$ cat src/rtl/da_fir_pkg.sv
// Shared types and helpers for the DA-FIR streaming stages.
package da_fir_pkg;

    // Feeder sequencing states: wait for work, pulse start, wait for the FIR.
    typedef enum logic [1:0] {
        ST_IDLE  = 2'd0,
        ST_ISSUE = 2'd1,
        ST_WAIT  = 2'd2
    } feeder_state_t;

    // Bits needed for a counter that must hold every value 0..max_val.
    function automatic int cnt_width(input int max_val);
        return (max_val < 2) ? 1 : $clog2(max_val + 1);
    endfunction

endpackage

$ cat src/rtl/da_sample_fifo.sv
// Synchronous sample FIFO with occupancy count; DEPTH must be a power of 2.
module da_sample_fifo
    import da_fir_pkg::*;
#(
    parameter int OPSIZE = 12,
    parameter int DEPTH  = 4
) (
    input  logic                          clk,
    input  logic                          rst,
    input  logic                          push,
    input  logic [OPSIZE-1:0]             push_data,
    input  logic                          pop,
    output logic [OPSIZE-1:0]             pop_data,
    output logic                          full,
    output logic                          empty,
    output logic [cnt_width(DEPTH)-1:0]   count
);

    localparam int AW = (DEPTH < 2) ? 1 : $clog2(DEPTH);
    localparam int CW = cnt_width(DEPTH);
    localparam logic [CW-1:0] DEPTH_C = CW'(DEPTH);

    logic [OPSIZE-1:0] mem_q [DEPTH];
    logic [OPSIZE-1:0] mem_d [DEPTH];
    logic [AW-1:0]     wr_ptr_q, wr_ptr_d;
    logic [AW-1:0]     rd_ptr_q, rd_ptr_d;
    logic [CW-1:0]     count_q, count_d;
    logic              do_push;
    logic              do_pop;

    assign full     = (count_q == DEPTH_C);
    assign empty    = (count_q == '0);
    assign count    = count_q;
    assign pop_data = mem_q[rd_ptr_q];

    // A push is refused whenever full, even if a pop frees a slot on the same edge.
    assign do_push = push && !full;
    assign do_pop  = pop && !empty;

    // Next-state for storage, pointers (natural power-of-2 wrap) and count.
    always_comb begin
        mem_d    = mem_q;
        wr_ptr_d = wr_ptr_q;
        rd_ptr_d = rd_ptr_q;
        count_d  = count_q;
        if (do_push) begin
            mem_d[wr_ptr_q] = push_data;
            wr_ptr_d        = wr_ptr_q + 1'b1;
        end
        if (do_pop) begin
            rd_ptr_d = rd_ptr_q + 1'b1;
        end
        case ({do_push, do_pop})
            2'b10:   count_d = count_q + 1'b1;
            2'b01:   count_d = count_q - 1'b1;
            default: count_d = count_q;
        endcase
    end

    // Pointer and count registers; reset empties the FIFO.
    always_ff @(posedge clk) begin
        if (rst) begin
            wr_ptr_q <= '0;
            rd_ptr_q <= '0;
            count_q  <= '0;
        end else begin
            wr_ptr_q <= wr_ptr_d;
            rd_ptr_q <= rd_ptr_d;
            count_q  <= count_d;
        end
    end

    // Sample storage; contents are meaningless once the pointers reset.
    always_ff @(posedge clk) begin
        mem_q <= mem_d;
    end

endmodule

$ cat src/rtl/da_fir_feeder.sv
// Streaming front-end for DA_fir: input FIFO, one-at-a-time start/ready
// sequencing, watchdog and a single-entry output register.
module da_fir_feeder
    import da_fir_pkg::*;
#(
    parameter int OPSIZE  = 12,
    parameter int DEPTH   = 4,
    parameter int TIMEOUT = 64
) (
    input  logic              clk,
    input  logic              rst,
    input  logic              in_valid,
    output logic              in_ready,
    input  logic [OPSIZE-1:0] in_data,
    output logic              fir_start,
    output logic [OPSIZE-1:0] fir_xin,
    input  logic              fir_ready,
    input  logic [OPSIZE-1:0] fir_yout,
    output logic              out_valid,
    input  logic              out_ready,
    output logic [OPSIZE-1:0] out_data,
    output logic              err
);

    // Handshakes: a transfer happens on a rising edge where valid && ready;
    // valid never depends on ready, and data is held while valid && !ready.

    localparam int WW = cnt_width(TIMEOUT);
    localparam logic [WW-1:0] WD_LAST = WW'(TIMEOUT - 1);

    feeder_state_t     state_q, state_d;
    logic              start_q, start_d;
    logic [OPSIZE-1:0] xin_q, xin_d;
    logic              out_valid_q, out_valid_d;
    logic [OPSIZE-1:0] out_data_q, out_data_d;
    logic              err_q, err_d;
    logic [WW-1:0]     wd_q, wd_d;

    logic                        fifo_pop;
    logic [OPSIZE-1:0]           fifo_data;
    logic                        fifo_full;
    logic                        fifo_empty;
    logic [cnt_width(DEPTH)-1:0] fifo_count_unused;
    logic                        slot_free;
    logic                        capture;

    assign in_ready  = !fifo_full;
    assign fir_start = start_q;
    assign fir_xin   = xin_q;
    assign out_valid = out_valid_q;
    assign out_data  = out_data_q;
    assign err       = err_q;

    // Only one sample is ever in flight, so a free slot at issue time
    // guarantees the result register is free when that result returns.
    assign slot_free = !out_valid_q || out_ready;

    da_sample_fifo #(
        .OPSIZE (OPSIZE),
        .DEPTH  (DEPTH)
    ) u_fifo (
        .clk       (clk),
        .rst       (rst),
        .push      (in_valid),
        .push_data (in_data),
        .pop       (fifo_pop),
        .pop_data  (fifo_data),
        .full      (fifo_full),
        .empty     (fifo_empty),
        .count     (fifo_count_unused)
    );

    // Sequencer, watchdog and output-slot next-state logic.
    always_comb begin
        state_d     = state_q;
        start_d     = 1'b0;
        xin_d       = xin_q;
        out_data_d  = out_data_q;
        err_d       = err_q;
        wd_d        = wd_q;
        fifo_pop    = 1'b0;
        capture     = 1'b0;
        out_valid_d = out_valid_q;
        case (state_q)
            ST_IDLE: begin
                // An X fir_ready falls into the not-ready path.
                if (!fifo_empty && fir_ready && slot_free) begin
                    fifo_pop = 1'b1;
                    xin_d    = fifo_data;
                    start_d  = 1'b1;
                    state_d  = ST_ISSUE;
                end
            end
            ST_ISSUE: begin
                // fir_ready is still high from idle here, so it is ignored.
                wd_d    = '0;
                state_d = ST_WAIT;
            end
            ST_WAIT: begin
                if (fir_ready) begin
                    capture    = 1'b1;
                    out_data_d = fir_yout;
                    state_d    = ST_IDLE;
                end else if (wd_q == WD_LAST) begin
                    // Give up on this sample; keep serving the queue.
                    err_d   = 1'b1;
                    state_d = ST_IDLE;
                end else begin
                    wd_d = wd_q + 1'b1;
                end
            end
            default: state_d = ST_IDLE;
        endcase
        if (capture) begin
            out_valid_d = 1'b1;
        end else if (out_valid_q && out_ready) begin
            out_valid_d = 1'b0;
        end
    end

    // Control and datapath registers; reset abandons any in-flight work.
    always_ff @(posedge clk) begin
        if (rst) begin
            state_q     <= ST_IDLE;
            start_q     <= 1'b0;
            xin_q       <= '0;
            out_valid_q <= 1'b0;
            out_data_q  <= '0;
            err_q       <= 1'b0;
            wd_q        <= '0;
        end else begin
            state_q     <= state_d;
            start_q     <= start_d;
            xin_q       <= xin_d;
            out_valid_q <= out_valid_d;
            out_data_q  <= out_data_d;
            err_q       <= err_d;
            wd_q        <= wd_d;
        end
    end

endmodule

$ cat config.mk
export PLATFORM = ihp-sg13g2
export DESIGN_NAME = da_fir_feeder
export DESIGN_NICKNAME = d
export VERILOG_FILES = /design/src/rtl/da_fir_pkg.sv /design/src/rtl/da_sample_fifo.sv /design/src/rtl/da_fir_feeder.sv
export SDC_FILE = /design/constraint.sdc
export NUM_CORES = 1
export LEC_CHECK = 0
export ABC_AREA = 0
export BUFFER_PORTS_ARGS = -buffer_cell sg13g2_buf_4
export CELL_PAD_IN_SITES_DETAIL_PLACEMENT = 1
export CELL_PAD_IN_SITES_GLOBAL_PLACEMENT = 1
export CORE_AREA = 20 20 152 155
export CTS_CLUSTER_SIZE = 6
export DETAILED_ROUTE_END_ITERATION = 10
export DIE_AREA = 0 0 172 175
export PLACE_DENSITY = 0.77
export SYNTH_ARGS = -nofsm -noshare
export SYNTH_HDL_FRONTEND = slang
export SYNTH_HIERARCHICAL = 1
export SYNTH_SLANG_ARGS = --single-unit
$ cat constraint.sdc
create_clock -name clk -period 2 [get_ports clk]
set_input_delay 0.3 -clock clk [delete_from_list [all_inputs] [get_ports clk]]
set_output_delay 0.3 -clock clk [all_outputs]
set_load 0.01 [all_outputs]
==> flow_metrics.env, run 1 <==
export IMPL_holdBufCountCts=0
export IMPL_cp_start_kind="flip-flop"
export IMPL_crit_family="simple AND/OR/NAND/NOR gates"
export IMPL_place_congestion=0.477
export IMPL_start_util_pct=43.8
export IMPL_ys_ff_latch=91
export IMPL_gr_usage_metal3_pct=9.48
export IMPL_synthCells=343
export IMPL_finalPower_mw=4.48
export IMPL_grt_pass1_wl_um=20500
export IMPL_critPathArrivalTime_ns=1.70
export IMPL_grt_pass1_vias=3152
export IMPL_ys_warn_count=4
export IMPL_synth_area_um2=7620
export IMPL_drive_above_1_share_pct=20.3
export IMPL_dp_cells=491
export IMPL_h_tree_depth=4
export IMPL_cp_end_kind="flip-flop"
export IMPL_vias_per_cell=5.45
export IMPL_powerDensity_nw_per_um2=476
export IMPL_cts_tree="done"
export IMPL_first_pass_iters=4
export IMPL_synth_flop_cell="dfrbpq_1"
export IMPL_seq_area_frac_synth_pct=58.5
export IMPL_busiest_layer="Metal2"
export IMPL_grt_max_degree=17
export IMPL_postRouteAntennaNets=0
export IMPL_wire_per_inst_um=25.3
export IMPL_failed_checks="fanout limit"
export IMPL_syn_to_final_growth_pct=23.5
export IMPL_drt_initial_drc_count=65
export IMPL_remaining_drc_errors=0
export IMPL_cap_violations=0
export IMPL_overflow=0
export IMPL_path_cells="buf_1 -> nor3_1 -> inv_1 -> nand4_1 -> inv_2 -> buf_1 -> nor2b_1 -> a221oi_1 -> nor4_1"
export IMPL_fanout_violations=1
export IMPL_slew_headroom_pct=84.3
export IMPL_period_minus_slack_ns=1.51
export IMPL_finalSetupViolations=0
export IMPL_worst_ep_required_time_ns=2.18
export IMPL_ir_drop_v=0.0137
export IMPL_leakagePower_nw=510
export IMPL_clk_path_buf_depth=2
export IMPL_nWellTaps=0
export IMPL_grt_util_metal2_pct=15.3
export IMPL_dpl_worst_slack_ns=0.495
export IMPL_status="finished with violations"
export IMPL_post_route_period_util_pct=75.6
export IMPL_die_area_um2=30100
export IMPL_layout_common_cells="91 x dfrbpq_1, 91 x tiehi, 57 x nand2_1, 57 x buf_4, 32 x a21oi_1"
export IMPL_chipWidth_um=172
export IMPL_fp_dieH_um=175
export IMPL_pin_count=57
export IMPL_setup_tns_ns=0
export IMPL_layout_cells_non_filler=513
export IMPL_path_max_fanout=8
export IMPL_port_buffers=56
export IMPL_grtUsagemetal4_pct=0
export IMPL_post_cts_setup_buffer_count=0
export IMPL_finalHoldViolCount=0
export IMPL_syn_area_per_cell_um2=22.2
export IMPL_yosysUniqueCellTypes=33
export IMPL_rsz0062_at_grt="no"
export IMPL_hpwl_um=10100
export IMPL_tightest_slew_ns=0.394
export IMPL_max_freq_ghz=0.661
export IMPL_slowest_delay_ns=0.22
export IMPL_drt_wl_total_um=13000
export IMPL_cp_num_buf_inv=4
export IMPL_grt_use_total_pct=6.05
export IMPL_antenna_found_initial=0
export IMPL_hp_class="primary input to flip-flop"
export IMPL_fin_hold_ws_ns=0.127
export IMPL_clock_root_buffer="buf_4"
export IMPL_nNetsFinal=539
export IMPL_antenna_cells=0
export IMPL_cts_num_sinks=91
export IMPL_crit_top_cell="buf_1"
export IMPL_worst_clock_skew_ns=0.00612
export IMPL_vias=2797
export IMPL_insertion_delay_ns=0.34
export IMPL_slew_violations=0
export IMPL_cts_resized_gates=0
export IMPL_cts_reportedPaths_clkPinSlew_ns=0.04
export IMPL_crit_slowest_cell="dfrbpq_1"
export IMPL_setup_ws_ns=0.488
export IMPL_fp_row_count=35
export IMPL_worstSetupPathType="flip-flop to flip-flop"
export IMPL_cts_buffers=17
export IMPL_coreArea_um2=17400
[path summary, 6_finish.rpt]
| check | start | to | slack, ns | cells after the start |
|---|---|---|---|---|
| setup reg to reg | u_fifo/count[1] | u_fifo/count[1] | 0.49 | 9 |
| hold / removal | rst | fir_xin[11] | 0.13 | 2 |
| hold reg to reg | wd_q[6] | wd_q[6] | 0.30 | 2 |
| setup / recovery | u_fifo/count[1] | u_fifo/count[1] | 0.49 | 9 |
[cells by family (layout without fill, tap and decap cells)]
| logic type | after synthesis | count (layout) | share of synthesized area (%) |
|---|---|---|---|
| XOR/XNOR | 3 | 3 | 0.572 |
| AO/OA/AOI/OAI | 39 | 39 | 4.72 |
| AND/OR/NAND/NOR | 117 | 117 | 13.1 |
| flip-flops | 91 | 91 | 58.5 |
| other | 2 | 91 | 0.191 |
| buffers and inverters | 27 | 108 | 3.88 |
| multiplexers | 64 | 64 | 19.0 |
[sequential cells by signal (all words and copies together), names as in the netlist, 2 cells and up]
name and count:
fir_xin 12, out_data 12, state_q 2, u_fifo/count 3, u_fifo/mem_q 48, u_fifo/rd_ptr_q 2
u_fifo/wr_ptr_q 2, wd_q 7
[routing by layer]
metal | vias to the layer above | routed length, um
Metal1 | 1526 | -
Metal4 | 0 | 10
Metal5 | - | 0
Metal3 | 6 | 5750
Metal2 | 1265 | 7200
[worst reg2reg max path, stage delays in order, from the launching register on]
cell      delay [ns]
dfrbpq_1        0.22
buf_1           0.13
nor3_1          0.15
inv_1           0.07
nand4_1         0.07
inv_2           0.07
buf_1           0.14
nor2b_1         0.21
a221oi_1        0.12
nor4_1          0.18
[synth_stat cells, types with 2 or more instances]
master    instances  area share (%)
a21oi_1          32             3.8
and2_1            3            0.36
and3_1            3            0.50
buf_1             8            0.76
buf_2             4            0.48
buf_4             3            0.57
buf_8             5             1.5
dfrbpq_1         91              59
inv_1             6            0.43
mux2_1           27             6.4
mux2_2           25             6.6
mux4_1           12             6.0
nand2_1          57             5.4
nand2b_1          7            0.83
nand3_1           4            0.48
nand3b_1          3            0.50
nor2_1           15             1.4
nor2b_1           8            0.95
nor3_1            6            0.71
nor4_1            3            0.43
o21ai_1           6            0.71
or3_2             2            0.38
tiehi             2            0.19
xnor2_1           2            0.38
[power breakdown]
part	switching, mW	internal [mW]
clock network	0.452	0.611
logic	0.153	0.284
registers	0.108	2.87
[layout make-up]
class | instances | area (um^2)
clock buffers | 17 | 392
clock inverters | 5 | 27.2
fillers | 1092 | 7990
inverters | 7 | 39.9
multi-input cells | 223 | 2850
flip-flops and latches | 91 | 4460
tie cells | 91 | 660
repair buffers | 79 | 982
[per-stage QoR]
| stage | area [um^2] | utilization [%] |
|---|---|---|
| after floorplan | 8260 | - |
| after global placement | 8990 | 51.7 |
| after detailed placement | 8990 | 51.7 |
| after CTS | 9410 | 54.1 |
| after global routing | 9410 | 54.1 |
| final | 9410 | 54.1 |
Note: power is estimated with default switching activity, not from simulation.
==> inputs of run 2 (changes only) <==
==> constraint.sdc (replaced) <==
create_clock -name clk -period 1.42 [get_ports clk]
set_input_delay 0.213 -clock clk [delete_from_list [all_inputs] [get_ports clk]]
set_output_delay 0.213 -clock clk [all_outputs]
set_load 0.01 [all_outputs]
==> run 2 against run 1 <==
Compared with the run above:
- non-clock buffer count increased by 4
- critical endpoint unchanged
- cell area increased by 0.62%
- highest routed layer unchanged
- utilization increased by 0.33 points
- the flow still finishes with violations (fanout limit)
- global-route usage about the same
- clock skew decreased by 0.00065 ns
- power increased by 41%
- sequential cell count unchanged
- sequential power increased by 41%
- routed wire length increased by 0.97%
- cell count increased by 0.78%
- via count decreased by 0.75%
- die area unchanged
==> flow_metrics.env, run 2 (synthesis results as in run 1) <==
export IMPL_switchingPower_mw=1.00
export IMPL_cts_num_sinks=91
export IMPL_nNetsFinal=543
export IMPL_grt_pass1_vias=3028
export IMPL_start_util_pct=43.8
export IMPL_rsz0062_at_grt="no"
export IMPL_clock_root_buffer="buf_4"
export IMPL_cts_tree="done"
export IMPL_regMostFlops="u_fifo/mem_q"
export IMPL_grt_pass1_wl_um=20300
export IMPL_switching_share_pct=15.9
export IMPL_seqPwrFrac_pct=66.5
export IMPL_setup_ws_ns=0.174
export IMPL_hp_class="primary input to flip-flop"
export IMPL_worst_ep_required_time_ns=1.60
export IMPL_leakagePower_nw=508
export IMPL_post_route_period_util_pct=87.8
export IMPL_place_congestion=0.476
export IMPL_overflow=0
export IMPL_path_max_fanout=7
export IMPL_worstSetupPathType="flip-flop to flip-flop"
export IMPL_rr_endpoint="u_fifo/count[1]"
export IMPL_grt_util_metal2_pct=15.5
export IMPL_failed_checks="fanout limit"
export IMPL_reg2reg_depth=7
export IMPL_nWellTaps=0
export IMPL_powerDensity_nw_per_um2=667
export IMPL_vias=2776
export IMPL_place_area_um2=9040
export IMPL_setup_tns_ns=0
export IMPL_critPathArrivalTime_ns=1.43
export IMPL_antenna_cells=0
export IMPL_fp_row_count=35
export IMPL_chipWidth_um=172
export IMPL_slew_headroom_pct=87.7
export IMPL_pin_count=57
export IMPL_grt_use_total_pct=6.05
export IMPL_cap_violations=0
export IMPL_rrSetupSlack_ns=0.17
export IMPL_p_int_mw=5.31
export IMPL_crit_end="u_fifo/count[1]"
export IMPL_fin_hold_ws_ns=0.0328
export IMPL_coreArea_um2=17400
export IMPL_max_freq_ghz=0.802
export IMPL_min_from="rst"
export IMPL_status="finished with violations"
export IMPL_cp_end_kind="flip-flop"
export IMPL_wire_per_inst_um=25.3
export IMPL_vias_per_cell=5.37
export IMPL_worst_clock_skew_ns=0.00547
export IMPL_finalPower_mw=6.31
export IMPL_fp_dieH_um=175
export IMPL_syn_to_final_growth_pct=24.3
export IMPL_layout_common_cells="91 x dfrbpq_1, 91 x tiehi, 59 x buf_4"
export IMPL_final_area_um2=9470
export IMPL_cp_startpoint="u_fifo/count[2]"
export IMPL_grtUsagemetal4_pct=0
export IMPL_tightest_slew_ns=0.309
export IMPL_first_pass_iters=4
export IMPL_fanout_violations=1
export IMPL_drive_above_1_share_pct=21.5
export IMPL_ir_drop_v=0.00529
export IMPL_clk_path_buf_depth=2
export IMPL_largest_reg_flops=48
export IMPL_finalHoldViolCount=0
export IMPL_busiest_layer="Metal2"
export IMPL_dpl_worst_slack_ns=0.108
export IMPL_port_buffers=56
export IMPL_slew_violations=0
export IMPL_finalSetupViolations=0
export IMPL_die_area_um2=30100
export IMPL_drt_initial_drc_count=109
export IMPL_r2r_start="u_fifo/count[2]"
export IMPL_remaining_drc_errors=0
export IMPL_antenna_found_initial=0
export IMPL_gr_usage_metal3_pct=9.32
export IMPL_cts_reportedPaths_clkPinSlew_ns=0.04
export IMPL_grt_max_degree=17
export IMPL_pwr_share_clk_pct=23.6
export IMPL_h_tree_depth=4
export IMPL_period_minus_slack_ns=1.25
export IMPL_insertion_delay_ns=0.34
export IMPL_hpwl_um=10200
export IMPL_postRouteAntennaNets=0
export IMPL_cp_start_kind="flip-flop"
export IMPL_cts_buffers=17
export IMPL_p_comb_share_pct=9.9
export IMPL_drt_wl_total_um=13100
-- run 2: cell types whose count changed in the layout (fill, tap and decap cells not counted) --
cell    delta
nor3_1     -1
nor3_2     +1
buf_2      +4
buf_1      -2
buf_4      +2
-- run 2: critical path, cell delays in order, from the launching register on --
cell,delay (ns)
dfrbpq_1,0.23
nor3_2,0.16
inv_1,0.06
nand4_1,0.07
inv_2,0.07
nor2b_1,0.19
a221oi_1,0.13
nor4_1,0.18
-- run 2: routing by layer --
layer | up-vias | wire length (um)
Metal5 | - | 0
Metal4 | 0 | 100
Metal3 | 20 | 5670
Metal2 | 1221 | 7320
Metal1 | 1535 | -
-- run 2: power by group through the flow --
| stage | combinational, mW | clock, mW | sequential [mW] |
|---|---|---|---|
| 6_report | 0.624 | 1.49 | 4.20 |
| 5_1_grt | 0.680 | 1.64 | 4.23 |
| 4_1_cts | 0.629 | 1.54 | 4.20 |
| 3_5_place_dp | 0.623 | 0 | 4.24 |
| 3_3_place_gp | 0.603 | 0 | 4.22 |
| 2_1_floorplan | 0.470 | 0 | 4.18 |
-- run 2: worst min-delay path by stage --
stage                                 end  slack, ns  depth (start not counted)
after CTS                 u_fifo/count[0]       0.03                          2
after floorplan           u_fifo/count[0]       0.27                          1
after global routing                  err      0.005                          2
after detailed placement              err       0.28                          2
after global placement                err       0.28                          2
final                     u_fifo/count[0]       0.03                          2
-- run 2: repair_timing --
action | 4_1_cts | 5_1_grt
hold buffers | 0 | 0
resized for setup | 0 | 1
hold endpoints to repair | 0 | 0
setup buffers | 0 | 0
endpoints found under the setup margin | 0 | 6
-- run 2: area by class of cell --
class,instances,area [um^2]
Fill cell,1100,7930
Sequential cell,91,4460
Multi-Input combinational cell,223,2860
Timing Repair Buffer,83,1030
Tie cell,91,660
Clock buffer,17,392
Inverter,7,39.9
Clock inverter,5,27.2
-- run 2: metrics by stage --
stage | util, % | instances
2_1_floorplan | - | 432
3_3_place_gp | 51.9 | 495
3_5_place_dp | 51.9 | 495
4_1_cts | 54.4 | 517
5_1_grt | 54.4 | 517
6_report | 54.4 | 517
==> inputs of run 3 (changes only) <==
--- a/config.mk
+++ b/config.mk
@@ -14,6 +14,7 @@
 export DETAILED_ROUTE_END_ITERATION = 10
 export DIE_AREA = 0 0 172 175
 export PLACE_DENSITY = 0.77
+export RECOVER_POWER = 100
 export SYNTH_ARGS = -nofsm -noshare
 export SYNTH_HDL_FRONTEND = slang
 export SYNTH_HIERARCHICAL = 1
==> run 3 against run 2 <==
Compared with the run above:
- the run still ends with fanout limit unresolved
- clock power about the same
- utilization decreased by 1.0 points
- hold slack about the same
- setup slack got worse by 0.045 ns
- non-clock buffer count unchanged
- sequential power about the same
- fmax decreased by 3.5%
- register-to-register slack got worse by 0.05 ns
- cell area decreased by 1.9%
- sequential cell count unchanged
- die area unchanged
- first-iteration DRC count decreased by 2.8%
- largest cell class unchanged
==> flow_metrics.env, run 3 (synthesis results as in run 1) <==
export IMPL_final_core_util_pct=53.4
export IMPL_clock_root_buffer="buf_4"
export IMPL_largest_reg_flops=48
export IMPL_hp_class="primary input to flip-flop"
export IMPL_cts_buffers=17
export IMPL_failed_checks="fanout limit"
export IMPL_setup_ws_ns=0.129
export IMPL_worstSetupPathType="flip-flop to flip-flop"
export IMPL_regMostFlops="u_fifo/mem_q"
export IMPL_dpl_worst_slack_ns=0.108
export IMPL_holdBufCountCts=0
export IMPL_place_congestion=0.476
export IMPL_cts_tree="done"
export IMPL_slew_headroom_pct=87.0
export IMPL_fanout_violations=1
export IMPL_reg2reg_depth=7
export IMPL_r2r_start="u_fifo/count[2]"
export IMPL_status="finished with violations"
export IMPL_chipWidth_um=172
export IMPL_drt_wl_total_um=13100
export IMPL_antenna_cells=0
export IMPL_p_comb_share_pct=9.7
export IMPL_overflow=0
export IMPL_cap_violations=0
export IMPL_wire_per_inst_um=25.3
export IMPL_pwr_share_clk_pct=23.7
export IMPL_worst_ep_required_time_ns=1.60
export IMPL_fin_hold_ws_ns=0.0330
export IMPL_layout_common_cells="91 x dfrbpq_1, 91 x tiehi, 57 x nand2_1"
export IMPL_clk_path_buf_depth=2
export IMPL_ir_drop_v=0.00571
export IMPL_max_freq_ghz=0.774
export IMPL_rsz0062_at_grt="no"
export IMPL_cts_num_sinks=91
export IMPL_cts_resized_gates=0
export IMPL_finalSetupViolations=0
export IMPL_setup_tns_ns=0
export IMPL_layout_cells_non_filler=517
export IMPL_nWellTaps=0
export IMPL_switchingPower_mw=0.999
export IMPL_worst_clock_skew_ns=0.00550
export IMPL_grt_pass1_wl_um=20300
export IMPL_vias=2784
export IMPL_post_cts_setup_buffer_count=0
export IMPL_slew_violations=0
export IMPL_finalHoldViolCount=0
export IMPL_p_int_mw=5.30
export IMPL_rr_endpoint="u_fifo/count[1]"
export IMPL_switching_share_pct=15.9
export IMPL_dp_cells=495
export IMPL_port_buffers=56
export IMPL_remaining_drc_errors=0
export IMPL_rrSetupSlack_ns=0.13
export IMPL_syn_to_final_growth_pct=21.9
export IMPL_cp_startpoint="u_fifo/count[2]"
export IMPL_h_tree_depth=4
export IMPL_grt_use_total_pct=6.05
export IMPL_grt_pass1_vias=3028
export IMPL_path_max_fanout=7
export IMPL_min_from="rst"
export IMPL_hold_depth=2
export IMPL_die_area_um2=30100
export IMPL_coreArea_um2=17400
export IMPL_tightest_slew_ns=0.326
export IMPL_worst_hold_path_endpoint="u_fifo/count[0]"
export IMPL_cp_start_kind="flip-flop"
export IMPL_fp_dieH_um=175
export IMPL_hpwl_um=10200
export IMPL_cts_reportedPaths_clkPinSlew_ns=0.04
export IMPL_antenna_found_initial=0
export IMPL_period_minus_slack_ns=1.29
export IMPL_first_pass_iters=4
export IMPL_postRouteAntennaNets=0
export IMPL_leakagePower_nw=512
export IMPL_critPathArrivalTime_ns=1.47
export IMPL_pin_count=57
export IMPL_post_route_period_util_pct=90.9
export IMPL_powerDensity_nw_per_um2=678
export IMPL_insertion_delay_ns=0.34
export IMPL_nNetsFinal=543
export IMPL_seqPwrFrac_pct=66.6
export IMPL_start_util_pct=43.8
export IMPL_fp_row_count=35
export IMPL_cp_end_kind="flip-flop"
export IMPL_drive_above_1_share_pct=15.3
export IMPL_drt_initial_drc_count=106
export IMPL_vias_per_cell=5.38
export IMPL_grt_max_degree=17
==> run 3: cell type report <==
| class | count | area [um^2] |
|---|---|---|
| fillers | 1112 | 8120 |
| flip-flops and latches | 91 | 4460 |
| multi-input cells | 223 | 2840 |
| repair buffers | 83 | 871 |
| tie cells | 91 | 660 |
| clock buffers | 17 | 392 |
| inverters | 7 | 38.1 |
| clock inverters | 5 | 27.2 |
==> run 3: worst max path at each step <==
stage                           end  slack [ns]  cells past startpoint
global route             fir_xin[1]        0.04                      8
CTS                 u_fifo/count[1]        0.09                      7
finish              u_fifo/count[1]        0.13                      7
detailed placement  u_fifo/count[1]        0.11                      7
floorplan           u_fifo/count[1]        0.09                     11
global placement    u_fifo/count[1]        0.13                      7
==> run 3: critical path: stages, from the launching register on <==
cell and delay (ns):
dfrbpq_1 0.23, nor3_2 0.16, inv_1 0.05, nand4_1 0.06, inv_1 0.11, nor2b_1 0.21, a221oi_1 0.12, nor4_1 0.18
==> run 3: routing by layer <==
metal | wire (um) | track usage (%) | share of wire (%)
Metal3 | 5650 | 9.32 | 43
Metal5 | 0 | 0 | 0
Metal4 | 96 | 0 | 0.74
Metal2 | 7320 | 15.5 | 56
==> run 3: power by group through the flow <==
stage	Clock (mW)	Combinational (mW)	Sequential, mW
floorplan	0	0.470	4.18
global placement	0	0.603	4.22
detailed placement	0	0.623	4.24
CTS	1.54	0.629	4.20
global route	1.64	0.668	4.23
finish	1.49	0.610	4.19
==> run 3: stage by stage <==
step | instance area, um^2 | power (mW)
after detailed placement | 9040 | 4.86
after global placement | 9040 | 4.83
after CTS | 9460 | 6.37
final | 9280 | 6.29
after global routing | 9280 | 6.53
after floorplan | 8260 | 4.65
